[src/rtl/mc_controller_hs_pkg.sv]
// Shared types and encodings for the multicycle RV32I controller.
package mc_ctrl_pkg;

  typedef enum logic [3:0] {
    S_IF, S_ID, S_EX_R, S_EX_I, S_EX_ADDR, S_MEM_RD, S_MEM_WR, S_WB_ALU,
    S_WB_MDR, S_WB_U, S_EX_JAL, S_EX_JALR, S_LINK, S_EX_B, S_MD_WAIT, S_TRAP
  } state_e;

  // Opcodes
  localparam logic [6:0] OP_R     = 7'b0110011;
  localparam logic [6:0] OP_I     = 7'b0010011;
  localparam logic [6:0] OP_LOAD  = 7'b0000011;
  localparam logic [6:0] OP_STORE = 7'b0100011;
  localparam logic [6:0] OP_BR    = 7'b1100011;
  localparam logic [6:0] OP_JAL   = 7'b1101111;
  localparam logic [6:0] OP_JALR  = 7'b1100111;
  localparam logic [6:0] OP_LUI   = 7'b0110111;

  // ALU func3
  localparam logic [2:0] F3_ADD  = 3'b000;
  localparam logic [2:0] F3_SLL  = 3'b001;
  localparam logic [2:0] F3_SLT  = 3'b010;
  localparam logic [2:0] F3_SLTU = 3'b011;
  localparam logic [2:0] F3_XOR  = 3'b100;
  localparam logic [2:0] F3_SR   = 3'b101;
  localparam logic [2:0] F3_OR   = 3'b110;
  localparam logic [2:0] F3_AND  = 3'b111;

  // Branch func3
  localparam logic [2:0] F3_BEQ  = 3'b000;
  localparam logic [2:0] F3_BNE  = 3'b001;
  localparam logic [2:0] F3_BLT  = 3'b100;
  localparam logic [2:0] F3_BGE  = 3'b101;
  localparam logic [2:0] F3_BLTU = 3'b110;
  localparam logic [2:0] F3_BGEU = 3'b111;

  // func7
  localparam logic [6:0] F7_BASE   = 7'b0000000;
  localparam logic [6:0] F7_ALT    = 7'b0100000;
  localparam logic [6:0] F7_MULDIV = 7'b0000001;

  // ALU operations
  localparam logic [3:0] ALU_ADD  = 4'd0;
  localparam logic [3:0] ALU_SUB  = 4'd1;
  localparam logic [3:0] ALU_AND  = 4'd2;
  localparam logic [3:0] ALU_OR   = 4'd3;
  localparam logic [3:0] ALU_SLT  = 4'd4;
  localparam logic [3:0] ALU_SLTU = 4'd5;
  localparam logic [3:0] ALU_XOR  = 4'd6;
  localparam logic [3:0] ALU_SLL  = 4'd7;
  localparam logic [3:0] ALU_SRL  = 4'd8;
  localparam logic [3:0] ALU_SRA  = 4'd9;

  // Datapath select encodings
  localparam logic       ADR_PC     = 1'b0;
  localparam logic       ADR_ALU    = 1'b1;
  localparam logic [1:0] ASRC_PC    = 2'd0;
  localparam logic [1:0] ASRC_OLDPC = 2'd1;
  localparam logic [1:0] ASRC_RS1   = 2'd2;
  localparam logic [1:0] BSRC_RS2   = 2'd0;
  localparam logic [1:0] BSRC_IMM   = 2'd1;
  localparam logic [1:0] BSRC_FOUR  = 2'd2;
  localparam logic [1:0] RES_ALUOUT = 2'd0;
  localparam logic [1:0] RES_ALU    = 2'd1;
  localparam logic [1:0] RES_MDR    = 2'd2;
  localparam logic [1:0] RES_IMM    = 2'd3;
  localparam logic [2:0] IMM_I      = 3'd0;
  localparam logic [2:0] IMM_S      = 3'd1;
  localparam logic [2:0] IMM_B      = 3'd2;
  localparam logic [2:0] IMM_J      = 3'd3;
  localparam logic [2:0] IMM_U      = 3'd4;

endpackage

[src/rtl/mc_controller_hs_if.sv]
// Datapath/memory control bundle between the controller (master) and datapath (slave).
interface mc_ctrl_if #(parameter int ALUOP_W = 4) ();
  logic [6:0]         op;
  logic [2:0]         func3;
  logic [6:0]         func7;
  logic               zero;
  logic               lt;
  logic               ltu;
  logic               mem_ready;
  logic               md_done;
  logic               pc_en;
  logic               adr_src;
  logic               mem_req;
  logic               mem_write;
  logic               ir_write;
  logic               reg_write;
  logic [1:0]         alusrc_a;
  logic [1:0]         alusrc_b;
  logic [ALUOP_W-1:0] aluop;
  logic [1:0]         result_src;
  logic [2:0]         imm_src;
  logic               md_start;

  modport master (
    input  op, func3, func7, zero, lt, ltu, mem_ready, md_done,
    output pc_en, adr_src, mem_req, mem_write, ir_write, reg_write,
           alusrc_a, alusrc_b, aluop, result_src, imm_src, md_start
  );

  modport slave (
    output op, func3, func7, zero, lt, ltu, mem_ready, md_done,
    input  pc_en, adr_src, mem_req, mem_write, ir_write, reg_write,
           alusrc_a, alusrc_b, aluop, result_src, imm_src, md_start
  );
endinterface

[src/rtl/mc_controller_hs_alu_decode.sv]
// func3/func7 to ALU operation decode shared by register and immediate ops.
// In immediate mode func7 is immediate data except for the shift encodings.
module mc_alu_decode
  import mc_ctrl_pkg::*;
(
  input  logic [2:0] func3,
  input  logic [6:0] func7,
  input  logic       imm_mode,
  output logic [3:0] aluop,
  output logic       legal
);

  logic plain_ok_s;
  assign plain_ok_s = imm_mode | (func7 == F7_BASE);

  // Map func3/func7 to an ALU operation and flag unsupported encodings.
  always_comb begin
    aluop = ALU_ADD;
    legal = 1'b0;
    case (func3)
      F3_ADD: begin
        if (plain_ok_s) begin
          aluop = ALU_ADD;
          legal = 1'b1;
        end else if (func7 == F7_ALT) begin
          aluop = ALU_SUB;
          legal = 1'b1;
        end else begin
          aluop = ALU_ADD;
          legal = 1'b0;
        end
      end
      F3_SLL:  begin aluop = ALU_SLL;  legal = (func7 == F7_BASE); end
      F3_SLT:  begin aluop = ALU_SLT;  legal = plain_ok_s; end
      F3_SLTU: begin aluop = ALU_SLTU; legal = plain_ok_s; end
      F3_XOR:  begin aluop = ALU_XOR;  legal = plain_ok_s; end
      F3_OR:   begin aluop = ALU_OR;   legal = plain_ok_s; end
      F3_AND:  begin aluop = ALU_AND;  legal = plain_ok_s; end
      F3_SR: begin
        if (func7 == F7_BASE) begin
          aluop = ALU_SRL;
          legal = 1'b1;
        end else if (func7 == F7_ALT) begin
          aluop = ALU_SRA;
          legal = 1'b1;
        end else begin
          aluop = ALU_SRL;
          legal = 1'b0;
        end
      end
      default: begin
        aluop = ALU_ADD;
        legal = 1'b0;
      end
    endcase
  end

endmodule

[src/rtl/mc_controller_hs.sv]
// Multicycle RV32I control unit with ready-based memory handshaking.
// Optional feature macro: CTRL_MULDIV_EN (mul/div sequencing via MD_WAIT).
// Outputs are combinational from state and instruction fields and are
// forced low while rst is asserted (low).
module mc_controller_hs
  import mc_ctrl_pkg::*;
#(
  parameter int ALUOP_W = 4,
  parameter int CNT_W   = 32
) (
  input  logic             clk,
  input  logic             rst,
  mc_ctrl_if.master        bus,
  output logic             halted,
  output logic [CNT_W-1:0] instret
);

  state_e           state_r, state_next_s;
  logic [CNT_W-1:0] instret_r;
  logic             pc_en_s, adr_src_s, mem_req_s, mem_write_s, ir_write_s, reg_write_s;
  logic [1:0]       alusrc_a_s, alusrc_b_s, result_src_s;
  logic [2:0]       imm_src_s;
  logic [3:0]       aluop_s, dec_aluop_s;
  logic             dec_legal_s, md_start_s, halted_s, retire_s, taken_s, br_legal_s;

  mc_alu_decode u_alu_decode (
    .func3    (bus.func3),
    .func7    (bus.func7),
    .imm_mode (state_r == S_EX_I),
    .aluop    (dec_aluop_s),
    .legal    (dec_legal_s)
  );

`ifdef CTRL_MULDIV_EN
  logic md_wb_r;

  // Remember that the pending writeback comes from the mul/div unit.
  always_ff @(posedge clk) begin
    if (!rst)                                     md_wb_r <= 1'b0;
    else if (md_start_s)                          md_wb_r <= 1'b1;
    else if (state_r == S_WB_ALU)                 md_wb_r <= 1'b0;
    else                                          md_wb_r <= md_wb_r;
  end
`else
  logic unused_md_done_s;
  assign unused_md_done_s = bus.md_done;
`endif

  // Branch condition from func3 and ALU comparison flags.
  always_comb begin
    taken_s    = 1'b0;
    br_legal_s = 1'b1;
    case (bus.func3)
      F3_BEQ:  taken_s = bus.zero;
      F3_BNE:  taken_s = ~bus.zero;
      F3_BLT:  taken_s = bus.lt;
      F3_BGE:  taken_s = ~bus.lt;
      F3_BLTU: taken_s = bus.ltu;
      F3_BGEU: taken_s = ~bus.ltu;
      default: br_legal_s = 1'b0;
    endcase
  end

  // State register.
  always_ff @(posedge clk) begin
    if (!rst) state_r <= S_IF;
    else      state_r <= state_next_s;
  end

  // Retired-instruction counter, wraps naturally.
  always_ff @(posedge clk) begin
    if (!rst)          instret_r <= {CNT_W{1'b0}};
    else if (retire_s) instret_r <= instret_r + CNT_W'(1'b1);
    else               instret_r <= instret_r;
  end

  // Next-state and per-state datapath controls.
  always_comb begin
    state_next_s = state_r;
    pc_en_s      = 1'b0;
    adr_src_s    = ADR_PC;
    mem_req_s    = 1'b0;
    mem_write_s  = 1'b0;
    ir_write_s   = 1'b0;
    reg_write_s  = 1'b0;
    alusrc_a_s   = ASRC_PC;
    alusrc_b_s   = BSRC_RS2;
    result_src_s = RES_ALUOUT;
    imm_src_s    = IMM_I;
    aluop_s      = ALU_ADD;
    md_start_s   = 1'b0;
    halted_s     = 1'b0;
    retire_s     = 1'b0;
    case (state_r)
      S_IF: begin
        mem_req_s    = 1'b1;
        alusrc_b_s   = BSRC_FOUR;
        result_src_s = RES_ALU;
        if (bus.mem_ready) begin
          pc_en_s      = 1'b1;
          ir_write_s   = 1'b1;
          state_next_s = S_ID;
        end else begin
          state_next_s = S_IF;
        end
      end
      S_ID: begin
        alusrc_a_s = ASRC_OLDPC;
        alusrc_b_s = BSRC_IMM;
        imm_src_s  = IMM_B;
        case (bus.op)
          OP_R:     state_next_s = S_EX_R;
          OP_I:     state_next_s = S_EX_I;
          OP_LOAD:  state_next_s = S_EX_ADDR;
          OP_STORE: state_next_s = S_EX_ADDR;
          OP_BR:    state_next_s = S_EX_B;
          OP_JAL:   state_next_s = S_EX_JAL;
          OP_JALR:  state_next_s = S_EX_JALR;
          OP_LUI:   state_next_s = S_WB_U;
          default:  state_next_s = S_TRAP;
        endcase
      end
      S_EX_R: begin
        alusrc_a_s = ASRC_RS1;
        alusrc_b_s = BSRC_RS2;
        aluop_s    = dec_aluop_s;
`ifdef CTRL_MULDIV_EN
        if (bus.func7 == F7_MULDIV) begin
          md_start_s   = 1'b1;
          state_next_s = S_MD_WAIT;
        end else if (dec_legal_s) begin
          state_next_s = S_WB_ALU;
        end else begin
          state_next_s = S_TRAP;
        end
`else
        if (dec_legal_s) state_next_s = S_WB_ALU;
        else             state_next_s = S_TRAP;
`endif
      end
      S_EX_I: begin
        alusrc_a_s = ASRC_RS1;
        alusrc_b_s = BSRC_IMM;
        imm_src_s  = IMM_I;
        aluop_s    = dec_aluop_s;
        if (dec_legal_s) state_next_s = S_WB_ALU;
        else             state_next_s = S_TRAP;
      end
      S_EX_ADDR: begin
        alusrc_a_s = ASRC_RS1;
        alusrc_b_s = BSRC_IMM;
        if (bus.op == OP_LOAD) begin
          imm_src_s    = IMM_I;
          state_next_s = S_MEM_RD;
        end else begin
          imm_src_s    = IMM_S;
          state_next_s = S_MEM_WR;
        end
      end
      S_MEM_RD: begin
        mem_req_s = 1'b1;
        adr_src_s = ADR_ALU;
        if (bus.mem_ready) state_next_s = S_WB_MDR;
        else               state_next_s = S_MEM_RD;
      end
      S_MEM_WR: begin
        mem_req_s   = 1'b1;
        adr_src_s   = ADR_ALU;
        mem_write_s = 1'b1;
        if (bus.mem_ready) begin
          retire_s     = 1'b1;
          state_next_s = S_IF;
        end else begin
          state_next_s = S_MEM_WR;
        end
      end
      S_WB_ALU: begin
        reg_write_s  = 1'b1;
        retire_s     = 1'b1;
`ifdef CTRL_MULDIV_EN
        result_src_s = md_wb_r ? RES_ALU : RES_ALUOUT;
`else
        result_src_s = RES_ALUOUT;
`endif
        state_next_s = S_IF;
      end
      S_WB_MDR: begin
        reg_write_s  = 1'b1;
        result_src_s = RES_MDR;
        retire_s     = 1'b1;
        state_next_s = S_IF;
      end
      S_WB_U: begin
        reg_write_s  = 1'b1;
        result_src_s = RES_IMM;
        imm_src_s    = IMM_U;
        retire_s     = 1'b1;
        state_next_s = S_IF;
      end
      S_EX_JAL: begin
        alusrc_a_s   = ASRC_OLDPC;
        alusrc_b_s   = BSRC_IMM;
        imm_src_s    = IMM_J;
        state_next_s = S_LINK;
      end
      S_EX_JALR: begin
        alusrc_a_s   = ASRC_RS1;
        alusrc_b_s   = BSRC_IMM;
        imm_src_s    = IMM_I;
        state_next_s = S_LINK;
      end
      S_LINK: begin
        pc_en_s      = 1'b1;
        result_src_s = RES_ALUOUT;
        alusrc_a_s   = ASRC_OLDPC;
        alusrc_b_s   = BSRC_FOUR;
        state_next_s = S_WB_ALU;
      end
      S_EX_B: begin
        alusrc_a_s = ASRC_RS1;
        alusrc_b_s = BSRC_RS2;
        aluop_s    = ALU_SUB;
        if (br_legal_s) begin
          pc_en_s      = taken_s;
          retire_s     = 1'b1;
          state_next_s = S_IF;
        end else begin
          state_next_s = S_TRAP;
        end
      end
      S_MD_WAIT: begin
`ifdef CTRL_MULDIV_EN
        result_src_s = RES_ALU;
        if (bus.md_done) state_next_s = S_WB_ALU;
        else             state_next_s = S_MD_WAIT;
`else
        state_next_s = S_TRAP;
`endif
      end
      S_TRAP: begin
        halted_s     = 1'b1;
        state_next_s = S_TRAP;
      end
      default: state_next_s = S_TRAP;
    endcase
  end

  // Reset forces every output low, abandoning any pending memory request.
  assign bus.pc_en      = rst & pc_en_s;
  assign bus.adr_src    = rst & adr_src_s;
  assign bus.mem_req    = rst & mem_req_s;
  assign bus.mem_write  = rst & mem_write_s;
  assign bus.ir_write   = rst & ir_write_s;
  assign bus.reg_write  = rst & reg_write_s;
  assign bus.md_start   = rst & md_start_s;
  assign bus.alusrc_a   = rst ? alusrc_a_s   : 2'd0;
  assign bus.alusrc_b   = rst ? alusrc_b_s   : 2'd0;
  assign bus.result_src = rst ? result_src_s : 2'd0;
  assign bus.imm_src    = rst ? imm_src_s    : 3'd0;
  assign bus.aluop      = rst ? ALUOP_W'(aluop_s) : {ALUOP_W{1'b0}};
  assign halted         = rst & halted_s;
  assign instret        = rst ? instret_r : {CNT_W{1'b0}};

endmodule
[src/flat_wrapper.sv]
// flat-port wrapper written by rule: the top's interface ports become plain ports
module mc_controller_hs_flat import mc_ctrl_pkg::*;
#(
  parameter int ALUOP_W = 4,
  parameter int CNT_W   = 32
)
  (clk, rst, halted, instret, bus_op, bus_func3, bus_func7, bus_zero, bus_lt, bus_ltu, bus_mem_ready, bus_md_done, bus_pc_en, bus_adr_src, bus_mem_req, bus_mem_write, bus_ir_write, bus_reg_write, bus_alusrc_a, bus_alusrc_b, bus_aluop, bus_result_src, bus_imm_src, bus_md_start);
  mc_ctrl_if #(.ALUOP_W(ALUOP_W)) bus_i ();
  input  logic clk;
  input  logic rst;
  output logic halted;
  output logic [CNT_W-1:0] instret;
  input wire logic [$bits(bus_i.op)-1:0] bus_op;
  input wire logic [$bits(bus_i.func3)-1:0] bus_func3;
  input wire logic [$bits(bus_i.func7)-1:0] bus_func7;
  input wire logic [$bits(bus_i.zero)-1:0] bus_zero;
  input wire logic [$bits(bus_i.lt)-1:0] bus_lt;
  input wire logic [$bits(bus_i.ltu)-1:0] bus_ltu;
  input wire logic [$bits(bus_i.mem_ready)-1:0] bus_mem_ready;
  input wire logic [$bits(bus_i.md_done)-1:0] bus_md_done;
  output wire logic [$bits(bus_i.pc_en)-1:0] bus_pc_en;
  output wire logic [$bits(bus_i.adr_src)-1:0] bus_adr_src;
  output wire logic [$bits(bus_i.mem_req)-1:0] bus_mem_req;
  output wire logic [$bits(bus_i.mem_write)-1:0] bus_mem_write;
  output wire logic [$bits(bus_i.ir_write)-1:0] bus_ir_write;
  output wire logic [$bits(bus_i.reg_write)-1:0] bus_reg_write;
  output wire logic [$bits(bus_i.alusrc_a)-1:0] bus_alusrc_a;
  output wire logic [$bits(bus_i.alusrc_b)-1:0] bus_alusrc_b;
  output wire logic [$bits(bus_i.aluop)-1:0] bus_aluop;
  output wire logic [$bits(bus_i.result_src)-1:0] bus_result_src;
  output wire logic [$bits(bus_i.imm_src)-1:0] bus_imm_src;
  output wire logic [$bits(bus_i.md_start)-1:0] bus_md_start;
  assign bus_i.op = bus_op;
  assign bus_i.func3 = bus_func3;
  assign bus_i.func7 = bus_func7;
  assign bus_i.zero = bus_zero;
  assign bus_i.lt = bus_lt;
  assign bus_i.ltu = bus_ltu;
  assign bus_i.mem_ready = bus_mem_ready;
  assign bus_i.md_done = bus_md_done;
  assign bus_pc_en = bus_i.pc_en;
  assign bus_adr_src = bus_i.adr_src;
  assign bus_mem_req = bus_i.mem_req;
  assign bus_mem_write = bus_i.mem_write;
  assign bus_ir_write = bus_i.ir_write;
  assign bus_reg_write = bus_i.reg_write;
  assign bus_alusrc_a = bus_i.alusrc_a;
  assign bus_alusrc_b = bus_i.alusrc_b;
  assign bus_aluop = bus_i.aluop;
  assign bus_result_src = bus_i.result_src;
  assign bus_imm_src = bus_i.imm_src;
  assign bus_md_start = bus_i.md_start;
  mc_controller_hs #(.ALUOP_W(ALUOP_W), .CNT_W(CNT_W)) u_core (.clk(clk), .rst(rst), .bus(bus_i), .halted(halted), .instret(instret));
endmodule
[config.mk]
export PLATFORM = asap7
export DESIGN_NAME = mc_controller_hs_flat
export DESIGN_NICKNAME = d
export VERILOG_FILES = /design/src/rtl/mc_controller_hs_pkg.sv /design/src/rtl/mc_controller_hs_if.sv /design/src/rtl/mc_controller_hs_alu_decode.sv /design/src/rtl/mc_controller_hs.sv /design/src/flat_wrapper.sv
export SDC_FILE = /design/constraint.sdc
export NUM_CORES = 1
export LEC_CHECK = 0
export BUFFER_PORTS_ARGS = -buffer_cell BUFx2_ASAP7_75t_R
export CAP_MARGIN = 20
export CORE_MARGIN = 1.2
export CORE_UTILIZATION = 34
export CORNER = BC
export CTS_BUF_LIST = BUFx16f_ASAP7_75t_R
export DETAILED_ROUTE_END_ITERATION = 16
export PLACE_DENSITY = 0.69
export SKIP_LAST_GASP = 1
export SLEW_MARGIN = 5
export SYNTH_ARGS = -nofsm -noshare
export SYNTH_HDL_FRONTEND = slang
export SYNTH_HIERARCHICAL = 1
export SYNTH_MINIMUM_KEEP_SIZE = 0
export SYNTH_SLANG_ARGS = --single-unit
[constraint.sdc]
# times in ps, capacitances in fF
create_clock -name clk -period 220 [get_ports clk]
set_input_delay 33 -clock clk [delete_from_list [all_inputs] [get_ports clk]]
set_output_delay 33 -clock clk [all_outputs]
set_load 5 [all_outputs]
## After elaboration in Yosys (flattened, before gate mapping)

Cells that the tools add are included.

| storage, ports and cells | value |
|---|---|
| flip-flop bits (word level) | 36 |
| output and inout bits | 53 |
| logic and storage cells | 103 |

| cells by class | value |
|---|---|
| add/subtract/negate cells | 1 |
| equal/unequal tests | 31 |
| mux-type cells | 42 |
| bitwise operators | 11 |
| reductions and logical operators | 16 |

Operator list:

| kind | count |
|---|---|
| case mux 4 bit (11 select lines) | 1 |
| adder 32 x 1 -> 32 bit, second input constant | 1 |
| == test 4 bit, second input constant | 8 |
| 2-to-1 mux 32 bit | 1 |
| case mux 4 bit (8 select lines) | 1 |
| == test 7 x 6 -> 1 bit, second input constant | 4 |
| case mux 4 bit (7 select lines) | 1 |
| == test 7 bit, second input constant | 3 |
| 2-to-1 mux 1 bit | 19 |
| == test 4 x 3 -> 1 bit, second input constant | 4 |
| 2-to-1 mux 4 bit | 4 |
| OR reduction 5 bit | 3 |
| == test 3 bit, second input constant | 4 |
| case mux 3 bit (4 select lines) | 1 |
| OR reduction 2 bit | 6 |
| OR reduction 3 bit | 3 |
| == test 4 x 2 -> 1 bit, second input constant | 2 |
| 2-to-1 mux 2 bit | 4 |
| case mux 2 bit (2 select lines) | 2 |
| case mux 4 bit (2 select lines) | 1 |
| AND 1 bit | 7 |
| == test 7 x 2 -> 1 bit, second input constant | 1 |
| == test 7 x 5 -> 1 bit, second input constant | 1 |
| zero test 7 bit | 1 |
| other kinds (13) | 18 |

## Depth between registers and ports, before layout

Gate-level depths: netlist of the first run.

| depth | value |
|---|---|
| word-level depth | 6 |
| gate-level depth with buffers | 8 |
| depth with buffers taken out | 7 |

## By module

Netlist of the first run, hierarchy kept.

Modules (own cells, without submodules):

| module | instances | cells each | area an instance (um2) | sequential area each (um2) |
|---|---|---|---|---|
| mc_controller_hs | 1 | 342 | 39.322 | 10.498 |
| mc_alu_decode | 1 | 21 | 2.027 | 0.000 |

## Least setup slack after synthesis of the first run

No wires, ideal clock.

| timing path | value |
|---|---|
| path type | register to register |
| start point | register u_core.instret_r[16] |
| end point | register u_core.instret_r[26] |
| arrival time | 219.7 ps |
| path slack | -14.7 ps |
| cell stages (with the launch flop) | 8 |
| path buffers | 1 |
| clock period less this slack | 234.7 ps |
| path through | DFFHQNx1 > OR4x1 > OR3x2 > OR5x1 > AOI211x1 > BUFx6f > AND3x1 > OA21x2 |

| between the ends | value |
|---|---|
| cells in the longest elaborated chain, start to end | 1 |

Ends and longest elaborated chain:

| element | RTL line | RTL |
|---|---|---|
| start, declared | mc_controller_hs.sv:19 | `logic [CNT_W-1:0] instret_r;` |
| start signal, assigned | mc_controller_hs.sv:72 | `if (!rst) instret_r <= {CNT_W{1'b0}};` |
| start signal, assigned | mc_controller_hs.sv:73 | `else if (retire_s) instret_r <= instret_r + CNT_W'(1'b1);` |
| start signal, assigned | mc_controller_hs.sv:74 | `else instret_r <= instret_r;` |
| adder 32 x 1 -> 32 bit | mc_controller_hs.sv:73 |  |

No other way between the ends.
A chain may end at the register's enable or synchronous reset.

## Worst setup path in the final report of the first run

| timing path | value |
|---|---|
| start point | register u_core.state_r[2] |
| end point | output port bus_aluop[0] |

| between the ends | value |
|---|---|
| cells in the longest elaborated chain, start to end | 6 |
| elaborated cells on any way between the ends | 9 |
| those cells by class | 3 x eq/ne; 4 x mux; 1 x bitwise; 1 x reduce/logical |

Ends and longest elaborated chain:

| element | RTL line | RTL |
|---|---|---|
| start, declared | mc_controller_hs.sv:18 | `state_e state_r, state_next_s;` |
| start signal, assigned | mc_controller_hs.sv:67 | `else state_r <= state_next_s;` |
| == test 4 x 2 -> 1 bit | mc_controller_hs.sv:29 | `.imm_mode (state_r == S_EX_I),` |
| OR 1 bit | mc_controller_hs_alu_decode.sv:14 | `assign plain_ok_s = imm_mode \| (func7 == F7_BASE);` |
| 2-to-1 mux 1 bit | mc_controller_hs_alu_decode.sv:22 | `if (plain_ok_s) begin` |
| case mux 4 bit (8 select lines) | mc_controller_hs_alu_decode.sv:20 | `case (func3)` |
| net u_core.dec_aluop_s[0] | mc_controller_hs.sv:23 | `logic [3:0] aluop_s, dec_aluop_s;` |
| case mux 4 bit (2 select lines) | mc_controller_hs.sv:94 | `case (state_r)` |
| 2-to-1 mux 4 bit | mc_controller_hs.sv:260 | `assign bus.aluop = rst ? ALUOP_W'(aluop_s) : {ALUOP_W{1'b0}};` |
| end, declared | flat_wrapper.sv:29 | `output wire logic [$bits(bus_i.aluop)-1:0] bus_aluop;` |

The timed path passes the listed nets, and every way through them passes these cells.

==> results.py, run 1 <==
metrics = {
    "final_layout": {
        "drive_gt1_share_pct": 52.26,
        "design_area_um2": 55.91,
        "multi_input_area_um2": 27.86,
        "final_nets": 510,
        "register_area_um2": 10.53,
        "postLayoutCoreUtil_pct": 47.23,
        "num_antenna_cells": 0,
        "area_growth_pct": 35.23,
        "final_cells": 566,
        "filler_cell_count": 594,
    },
    "min_path": {
        "hp-class": "in -> reg",
    },
    "critical_path": {
        "path_class": "reg -> out",
        "required_ps": 187,
        "worstPathCellList": "BUFx6f -> AND3x1 -> OR3x1 -> AOI21x1 -> OR3x2 -> AND3x1 -> OA21x2 -> BUFx6f",
        "cpPeakStageDelay_ps": 46,
        "path_buf_inv": 2,
        "crit_family": "simple AND/OR/NAND/NOR gates",
        "cp_max_fo": 3,
        "cp_slowest_cell": "DFFHQNx1",
        "worst_setup_path_start_kind": "register",
        "cp.arrival_ps": 204,
        "end_kind": "output pin",
    },
    "global_routing": {
        "grt_start_max_net_pins": 33,
        "grt.total_usage_pct": 6.613,
        "grt_pass1_vias": 3496,
        "grt_pass1_wl_um": 1601,
        "grt_overflow_total": 0,
    },
    "timing": {
        "max_freq_mhz": 4222,
        "finalClockSkew_ps": 1.963,
        "finalHoldViolCount": 0,
        "fin_crit_sh_pct": 107.7,
        "rsz0062_at_grt": "yes",
        "worstMarginPinSlew_ps": 55.27,
        "setup_violations": 7,
        "final-max-slew-violation-count": 0,
        "finalCriticalPeriod_ps": 236.8,
        "finalSetupTns_ps": -48.58,
        "slew-limit-headroom_pct": 82.73,
        "final.setup.worst_slack_ps": -16.85,
    },
    "run_status": {
        "violations": "negative setup slack",
        "status": "finished with violations",
    },
    "logic_synthesis": {
        "synth.area.top_cells": "DFFHQNx1 (25%), AND2x2 (8.0%), NOR2x1 (7.4%)",
        "ys_seq_elements": 36,
        "yosys.area_share.simple_pct": 37.02,
        "syn_inst": 363,
        "synth_cell_types": 38,
        "synth_comb_area_leader": "simple AND/OR/NAND/NOR gates",
        "syn_area_um2": 41.35,
        "async_flop_share_pct": 0,
        "synth_compound_area_share_pct": 22.92,
        "yosysMostFrequentCell": "AND2x2",
        "synth-xor-area-share_pct": 6.241,
        "synth_top_area_share_pct": 25.39,
        "yosysTopAreaCell": "DFFHQNx1",
        "synthesis.nets": 387,
        "yosysSeqAreaShare_pct": 25.39,
        "synth_common_cells": "AND2x2 (38), DFFHQNx1 (36), INVx1 (36)",
        "syn_avg_cell_area_um2": 0.1139,
        "synthFlopType": "DFFHQNx1",
        "synth_warnings": 34,
        "synthAdderAreaFrac_pct": 0,
    },
    "floorplan": {
        "start_util_pct": 34.93,
        "rows": 40,
        "io_pins": 77,
        "dieArea_um2": 180.3,
        "die_y_um": 13.43,
        "fp.dieW_um": 13.43,
        "core_region_area_um2": 118.4,
    },
    "run": {
        "cap_violations": 0,
    },
    "detailed_routing": {
        "drc": 0,
        "antenna_left": 0,
        "wl_m2_um": 380,
        "wire_per_inst_um": 1.726,
        "via_count": 3604,
        "wl_m3_um": 473,
        "wl_m4_um": 92,
        "drt_iter0_markers": 73,
        "viasPerCell": 6.367,
        "finalWirelength_um": 977,
        "dr.pass1.iters": 3,
    },
    "clock_tree": {
        "cts-hold-fix-buffers": 0,
        "cts_root_buf": "BUFx16f",
        "path_clk_slew_ps": 8,
        "numCtsBuffers": 5,
        "cts_sinks": 36,
        "clk_path_buf_depth": 2,
        "cts-htree-levels": 2,
        "clock_latency_ps": 31,
        "cts_tree": "done",
    },
    "placed_design": {
        "place_area_um2": 51.38,
        "dp_cells": 540,
        "hpwlAfterDp_um": 759.8,
        "dpl_worst_slack_ps": 0.08506,
        "routabilityCongestion": 0.5233,
        "io_buffer_count": 74,
    },
    "power": {
        "total_leakage_power_nw": 43.00,
        "power.density_nw_per_um2": 21970,
        "worst_ir_drop_vdd_mv": 8.472,
    },
}
-- timing repair --
item	4_1_cts	5_1_grt
gates cloned	0	0
setup buffers	10	10
gates resized for setup	27	9
pin swaps	7	7
endpoints found under the setup margin	12	19
-- area by class of cell --
class | instances | area share, %
clock inverters | 2 | 0.2086
inverters | 37 | 2.973
well taps | 80 | 4.172
repair buffers | 138 | 21.04
clock buffers | 5 | 2.868
flip-flops and latches | 36 | 18.83
multi-input cells | 267 | 49.83
tie cells | 1 | 0.07823
-- layout by cell type (no fill, tap or decap), types with 9 or more instances in the layout --
master	count
AND2x2	36
OR3x1	16
BUFx2	65
NAND2x1	9
AND3x1	27
DFFHQNx1	34
OA211x2	9
NOR2x1	35
XNOR2x2	15
OA21x2	19
BUFx6f	10
BUFx3	61
INVx1	34
AO21x1	26
AOI21x1	11
OR4x1	9
-- metal layers --
metal / share of wire (%) / GRT usage (%) / up-vias
M6: 0 / 0 / 0
M5: 3.0 / 1.742 / 0
M2: 39 / 14.26 / 1878
M1: - / - / 1496
M3: 48 / 13.42 / 197
M4: 9.4 / 2.703 / 33
M7: 0 / 0 / -
-- sequential cells by signal (all words and copies together) (netlist names) --
register and cells:
u_core/instret_r 32, u_core/state_r 4
-- per-stage QoR --
stage	power [mW]	hold slack, ps
2_1_floorplan	0.6921	41.66
3_3_place_gp	0.8099	47.96
3_5_place_dp	0.8116	48.49
4_1_cts	1.207	26.74
5_1_grt	1.258	28.60
6_report	1.229	27.71
-- where the power goes --
part | internal (mW) | switching, mW
clock | 0.209 | 0.107
combinational | 0.315 | 0.303
sequential | 0.278 | 0.0164
total | 0.802 | 0.426
-- logic make-up (layout without fill, tap and decap cells) --
family,Yosys count,after routing
simple gates,165,165
flops,36,36
other cells,1,1
xor+xnor,16,16
buf+inv,59,182
compound gates,86,86
-- path summary, 6_finish.rpt --
| kind | start | to | slack, ps | cells after the start |
|---|---|---|---|---|
| min | rst | u_core/state_r[0] | 28 | 2 |
| min reg2reg | u_core/instret_r[16] | u_core/instret_r[16] | 49 | 2 |
| max | u_core/state_r[2] | bus_aluop[0] | -17 | 8 |
| max reg2reg | u_core/state_r[3] | u_core/instret_r[4] | -2 | 9 |
Power figures use the tool's default switching activity.
==> run 2, diff against run 1 <==
--- a/config.mk
+++ b/config.mk
@@ -17,6 +17,4 @@
 export SLEW_MARGIN = 5
 export SYNTH_ARGS = -nofsm -noshare
 export SYNTH_HDL_FRONTEND = slang
-export SYNTH_HIERARCHICAL = 1
-export SYNTH_MINIMUM_KEEP_SIZE = 0
 export SYNTH_SLANG_ARGS = --single-unit
==> run 2 against run 1 <==
  * The run still ends with negative setup slack unresolved
  * Sequential power rose by 3%
  * Critical path depth is 2 lower
  * Count of clock-buffer cells in the layout stayed put
  * Die area decreased by 2.5%
  * Synthesized cell count shrank 3.9%
  * Power up 12%
  * Register-to-register slack gained 9 ps
  * First-iteration DRC count grew 15%
  * Final cell count shrank 3.9%
  * Largest cell class unchanged
==> results.py, run 2 <==
metrics = {
    "run_status": {
        "status": "finished with violations",
        "violations": "negative setup slack",
    },
    "critical_path": {
        "cp.arrival_ps": 188,
        "path_class": "reg -> out",
        "end_kind": "output pin",
        "cp_max_fo": 3,
        "required_ps": 187,
        "worst_setup_path_start_kind": "register",
    },
    "logic_synthesis": {
        "synth.area.top_cells": "DFFHQNx1 (26%), AND2x2 (7.9%), OA21x2 (5.9%)",
        "synth_cell_types": 35,
        "yosysTopAreaCell": "DFFHQNx1",
        "ys_seq_elements": 36,
        "synth_top_area_share_pct": 26.18,
        "synth_common_cells": "AND2x2 (36), DFFHQNx1 (36), INVx1 (36)",
        "syn_avg_cell_area_um2": 0.1149,
        "yosysSeqAreaShare_pct": 26.18,
        "syn_area_um2": 40.10,
        "async_flop_share_pct": 0,
        "synth_warnings": 1,
        "synthesis.nets": 373,
        "syn_inst": 349,
        "synthFlopType": "DFFHQNx1",
    },
    "timing": {
        "rsz0062_at_grt": "yes",
        "finalCriticalPeriod_ps": 221.3,
        "fin_hold_ws_ps": 33.86,
        "slew-limit-headroom_pct": 84.26,
        "finalSetupTns_ps": -1.598,
        "finalHoldViolCount": 0,
        "final-max-slew-violation-count": 0,
        "setup_violations": 2,
        "worstMarginPinSlew_ps": 50.37,
        "fin_crit_sh_pct": 100.6,
        "max_freq_mhz": 4519,
        "finalClockSkew_ps": 2.661,
        "final.setup.worst_slack_ps": -1.307,
    },
    "final_layout": {
        "final_common_cell": "BUFx2",
        "drive_gt1_share_pct": 53.86,
        "final_cells": 544,
        "area_growth_pct": 35.71,
        "num_antenna_cells": 0,
        "largest_reg_flops": 32,
        "regMostFlops": "u_core.instret_r",
        "register_area_um2": 10.54,
        "final_nets": 489,
        "multi_input_area_um2": 26.64,
        "largestRegisters": "u_core.instret_r x32, u_core.state_r x4",
        "filler_cell_count": 626,
        "postLayoutCoreUtil_pct": 47.85,
        "final_cell_mix": "BUFx2 (65), BUFx3 (52), AND2x2 (34), INVx1 (33), DFFHQNx1 (33)",
    },
    "power": {
        "finalPower_mw": 1.372,
        "power.density_nw_per_um2": 25210,
        "worst_ir_drop_vdd_mv": 11.06,
        "total_leakage_power_nw": 41.31,
    },
    "clock_tree": {
        "clock_latency_ps": 33,
        "cts-htree-levels": 2,
        "cts_sinks": 36,
        "cts_root_buf": "BUFx16f",
        "clk_path_buf_depth": 2,
        "cts_tree": "done",
        "path_clk_slew_ps": 9,
        "numCtsBuffers": 5,
    },
    "placed_design": {
        "hpwlAfterDp_um": 741,
        "io_buffer_count": 74,
        "routabilityCongestion": 0.5400,
        "dp_cells": 523,
    },
    "detailed_routing": {
        "drt_iter0_markers": 84,
        "viasPerCell": 6.544,
        "finalWirelength_um": 960,
        "dr.pass1.iters": 3,
        "antenna_left": 0,
        "wire_per_inst_um": 1.765,
        "drc": 0,
        "via_count": 3560,
    },
    "global_routing": {
        "grt_overflow_total": 0,
        "grt_pass1_vias": 3250,
        "grt_start_max_net_pins": 41,
        "grt.total_usage_pct": 6.490,
        "grt_pass1_wl_um": 1535,
    },
    "floorplan": {
        "rows": 39,
        "fp.dieW_um": 13.26,
        "dieArea_um2": 175.8,
        "core_region_area_um2": 113.7,
        "io_pins": 77,
        "die_y_um": 13.26,
        "start_util_pct": 35.26,
    },
    "min_path": {
        "hp-class": "in -> reg",
    },
    "run": {
        "cap_violations": 0,
    },
}
## run 2: report_power, final
part / total [mW] / internal, mW / switching [mW] / leakage [nW]
Combinational: 0.746 / 0.392 / 0.353 / 33.5
Sequential: 0.304 / 0.282 / 0.0215 / 6.07
Clock: 0.322 / 0.212 / 0.111 / 1.74
Total: 1.37 / 0.886 / 0.486 / 41.3
## run 2: critical path, cell delays in order (launching register included)
cell	delay (ps)
DFFHQNx2	45
BUFx6f	15
AND3x1	20
AND3x2	25
AND2x2	19
OR2x2	15
BUFx3	16
## run 2: path summary, 6_finish.rpt
kind,slack [ps],endpoint,depth (start not counted),from
max,-1,bus_pc_en,6,u_core.state_r[1]
min,34,u_core.state_r[0],3,bus_mem_ready
max reg2reg,7,u_core.instret_r[21],6,u_core.instret_r[11]
min reg2reg,48,u_core.instret_r[6],2,u_core.instret_r[5]
## run 2: cells by family after synthesis
logic type	after synthesis	share of synthesized area, %
and+or+nand+nor	156	37.27
AOI/OAI and AO/OA	85	23.31
other	1	0.1091
DFF	36	26.18
xor gates and xnor gates	12	4.800
buffers and inverters	59	8.327
## run 2: per-stage QoR
| stage | worst slack (ps) | instance area, um2 |
|---|---|---|
| 2_1_floorplan | -7.770 | 40.28 |
| 4_1_cts | -3.183 | 53.36 |
| 6_report | -1.307 | 54.41 |
| 5_1_grt | -5.033 | 54.41 |
| 3_3_place_gp | 3.648 | 50.30 |
| 3_5_place_dp | 3.113 | 50.30 |
## run 2: layout make-up
type,instances,share of cell area (%)
clock inverters,3,0.3483
tie cells,1,0.08039
well taps,78,4.180
inverters,36,3.028
clock buffers,5,2.947
flip-flops and latches,36,19.37
multi-input cells,253,48.96
repair buffers,132,21.09
## run 2: timing repair
action | 4_1_cts | 5_1_grt
hold buffers | 0 | 0
setup buffers | 9 | 4
setup endpoints to repair | 12 | 12
hold endpoints to repair | 0 | 0
resized for setup | 17 | 22
pin swaps | 2 | 8
## run 2: routing by layer
metal / global-route usage, % / vias up / wire, um
M1: - / 1463 / -
M2: 14.80 / 1864 / 389
M3: 12.55 / 207 / 449
M4: 2.853 / 26 / 103
M5: 1.422 / 0 / 18
M6: 0 / 0 / 0
M7: 0 / - / 0
==> run 3, diff against run 2 <==
--- a/config.mk
+++ b/config.mk
@@ -12,7 +12,7 @@
 export CORNER = BC
 export CTS_BUF_LIST = BUFx16f_ASAP7_75t_R
 export DETAILED_ROUTE_END_ITERATION = 16
-export PLACE_DENSITY = 0.69
+export PLACE_DENSITY = 0.59
 export SKIP_LAST_GASP = 1
 export SLEW_MARGIN = 5
 export SYNTH_ARGS = -nofsm -noshare
==> run 3 against run 2 <==
  * The flow still finishes with violations (negative setup slack)
  * Sequential share of layout area shrank 0.24 points
  * Die area did not move
  * Non-clock buffer count is 6 higher
  * Final area is 1.2% higher
  * Clock skew is 1.2 ps lower
  * Flip-flop and latch count stayed put
  * Combinational power is 2% higher
  * Via count grew 1.2%
  * Maximum frequency fell by 0.90%
  * Critical path depth is 1 higher
==> results.py, run 3 (synthesis results as in run 2) <==
metrics = {
    "run_status": {
        "status": "finished with violations",
        "violations": "negative setup slack",
    },
    "detailed_routing": {
        "wire_per_inst_um": 1.789,
        "dr.pass1.iters": 3,
        "finalWirelength_um": 986,
        "drt_iter0_markers": 85,
        "via_count": 3603,
        "drc": 0,
        "viasPerCell": 6.539,
        "antenna_left": 0,
    },
    "clock_tree": {
        "path_clk_slew_ps": 8,
        "cts-hold-fix-buffers": 0,
        "cts-htree-levels": 2,
        "cts_root_buf": "BUFx16f",
        "clock_latency_ps": 31,
        "cts_sinks": 36,
        "numCtsBuffers": 5,
        "clk_path_buf_depth": 2,
        "cts_tree": "done",
    },
    "timing": {
        "finalHoldViolCount": 0,
        "finalCriticalPeriod_ps": 223.3,
        "setup_violations": 3,
        "max_freq_mhz": 4478,
        "finalClockSkew_ps": 1.506,
        "fin_hold_ws_ps": 45.17,
        "worstMarginPinSlew_ps": 63.89,
        "rsz0062_at_grt": "yes",
        "fin_crit_sh_pct": 101.5,
        "slew-limit-headroom_pct": 80.04,
        "final.setup.worst_slack_ps": -3.322,
        "final-max-slew-violation-count": 0,
    },
    "power": {
        "power.internal_uw": 938.4,
        "clockPowerShare_pct": 25.6,
        "total_leakage_power_nw": 41.82,
        "worst_ir_drop_vdd_mv": 10.90,
        "pwr-share-comb_pct": 53.3,
        "power.share.sequential_pct": 21.2,
        "p_sw_uw": 491.0,
        "finalPower_mw": 1.429,
        "power.density_nw_per_um2": 25950,
        "swShare_pct": 34.35,
    },
    "min_path": {
        "hold_start": "bus_func7[5]",
        "whs_path_depth": 4,
        "hold_path_end": "u_core.state_r[3]",
        "hp-class": "in -> reg",
    },
    "critical_path": {
        "path_class": "reg -> out",
        "worstRegToRegCells": 8,
        "r2r_start": "u_core.state_r[2]",
        "crit_path_start": "u_core.state_r[2]",
        "end_kind": "output pin",
        "timing.rr.end": "u_core.instret_r[7]",
        "cp_max_fo": 4,
        "reg2reg_slack_ps": 3,
        "worst_setup_path_start_kind": "register",
        "cp.arrival_ps": 190,
        "required_ps": 187,
    },
    "final_layout": {
        "area_growth_pct": 37.38,
        "multi_input_area_um2": 26.73,
        "final_cell_mix": "BUFx2 (67), BUFx3 (58), AND2x2 (35), INVx1 (34), DFFHQNx1 (33)",
        "drive_gt1_share_pct": 54.33,
        "num_antenna_cells": 0,
        "final_common_cell": "BUFx2",
        "final_nets": 496,
        "filler_cell_count": 628,
        "postLayoutCoreUtil_pct": 48.44,
        "largest_reg_flops": 32,
        "register_area_um2": 10.54,
        "regMostFlops": "u_core.instret_r",
        "largestRegisters": "u_core.instret_r x32, u_core.state_r x4",
    },
    "floorplan": {
        "start_util_pct": 35.26,
        "dieArea_um2": 175.8,
        "fp.dieW_um": 13.26,
        "io_pins": 77,
        "die_y_um": 13.26,
        "core_region_area_um2": 113.7,
        "rows": 39,
    },
    "global_routing": {
        "grt_overflow_total": 0,
        "grt_start_max_net_pins": 49,
        "grt.total_usage_pct": 6.531,
        "grt_pass1_vias": 3324,
        "grt_pass1_wl_um": 1565,
    },
    "placed_design": {
        "dpl_worst_slack_ps": 0.6068,
        "hpwlAfterDp_um": 734.2,
        "routabilityCongestion": 0.5295,
        "io_buffer_count": 74,
    },
    "run": {
        "cap_violations": 0,
    },
}
run 3: repair_timing:
item / CTS / global route
cloned: 0 / 2
setup endpoints to repair: 9 / 13
gates resized for setup: 4 / 27
pin swaps: 0 / 4
setup buffers: 2 / 20
run 3: stage by stage:
| stage | instances | cell area, um2 | TNS (ps) |
|---|---|---|---|
| final | 551 | 55.08 | -9.012 |
| after detailed placement | 519 | 49.95 | 0 |
| after global placement | 519 | 49.95 | 0 |
| after CTS | 529 | 52.31 | -34.28 |
| after floorplan | 349 | 40.28 | -40.82 |
| after global routing | 551 | 55.08 | -35.31 |
run 3: worst max path at each step:
stage | end | slack [ps] | cells past startpoint
2_1_floorplan | u_core.instret_r[27] | -8 | 8
3_3_place_gp | u_core.instret_r[26] | 1 | 6
3_5_place_dp | u_core.instret_r[26] | 0.6 | 6
4_1_cts | bus_imm_src[0] | -10 | 5
5_1_grt | bus_alusrc_a[1] | -8 | 7
6_report | bus_reg_write | -3 | 7
run 3: area by class of cell:
type	instances	area share (%)
clock buffer	6	3.494
clock inverter	2	0.2382
inverter	36	2.938
multi-input combinational	254	48.52
sequential	36	19.14
tap	78	4.129
tie	1	0.07941
timing repair buffer	138	21.47
run 3: worst max-delay path, stage by stage, from the launching register on:
cell and delay [ps]:
DFFHQNx1 47, BUFx3 22, BUFx3 14, NOR2x1 8, BUFx3 16, AND3x1 18, OA21x2 16, BUFx3 16
run 3: power by group through the flow:
stage               registers [mW]  logic (mW)  clock network (mW)
floorplan                    0.300       0.476                   0
global placement             0.309       0.598                   0
detailed placement           0.308       0.600                   0
CTS                          0.298       0.624               0.367
global route                 0.304       0.789               0.375
finish                       0.303       0.761               0.365
run 3: per-layer routing:
layer,wire [um],share of wire (%),global-route usage (%),up-vias
M1,-,-,-,1479
M2,389,39,14.68,1898
M3,483,49,12.76,191
M4,90,9.1,2.786,35
M5,22,2.2,1.582,0
M6,0,0,0,0
M7,0,0,0,-
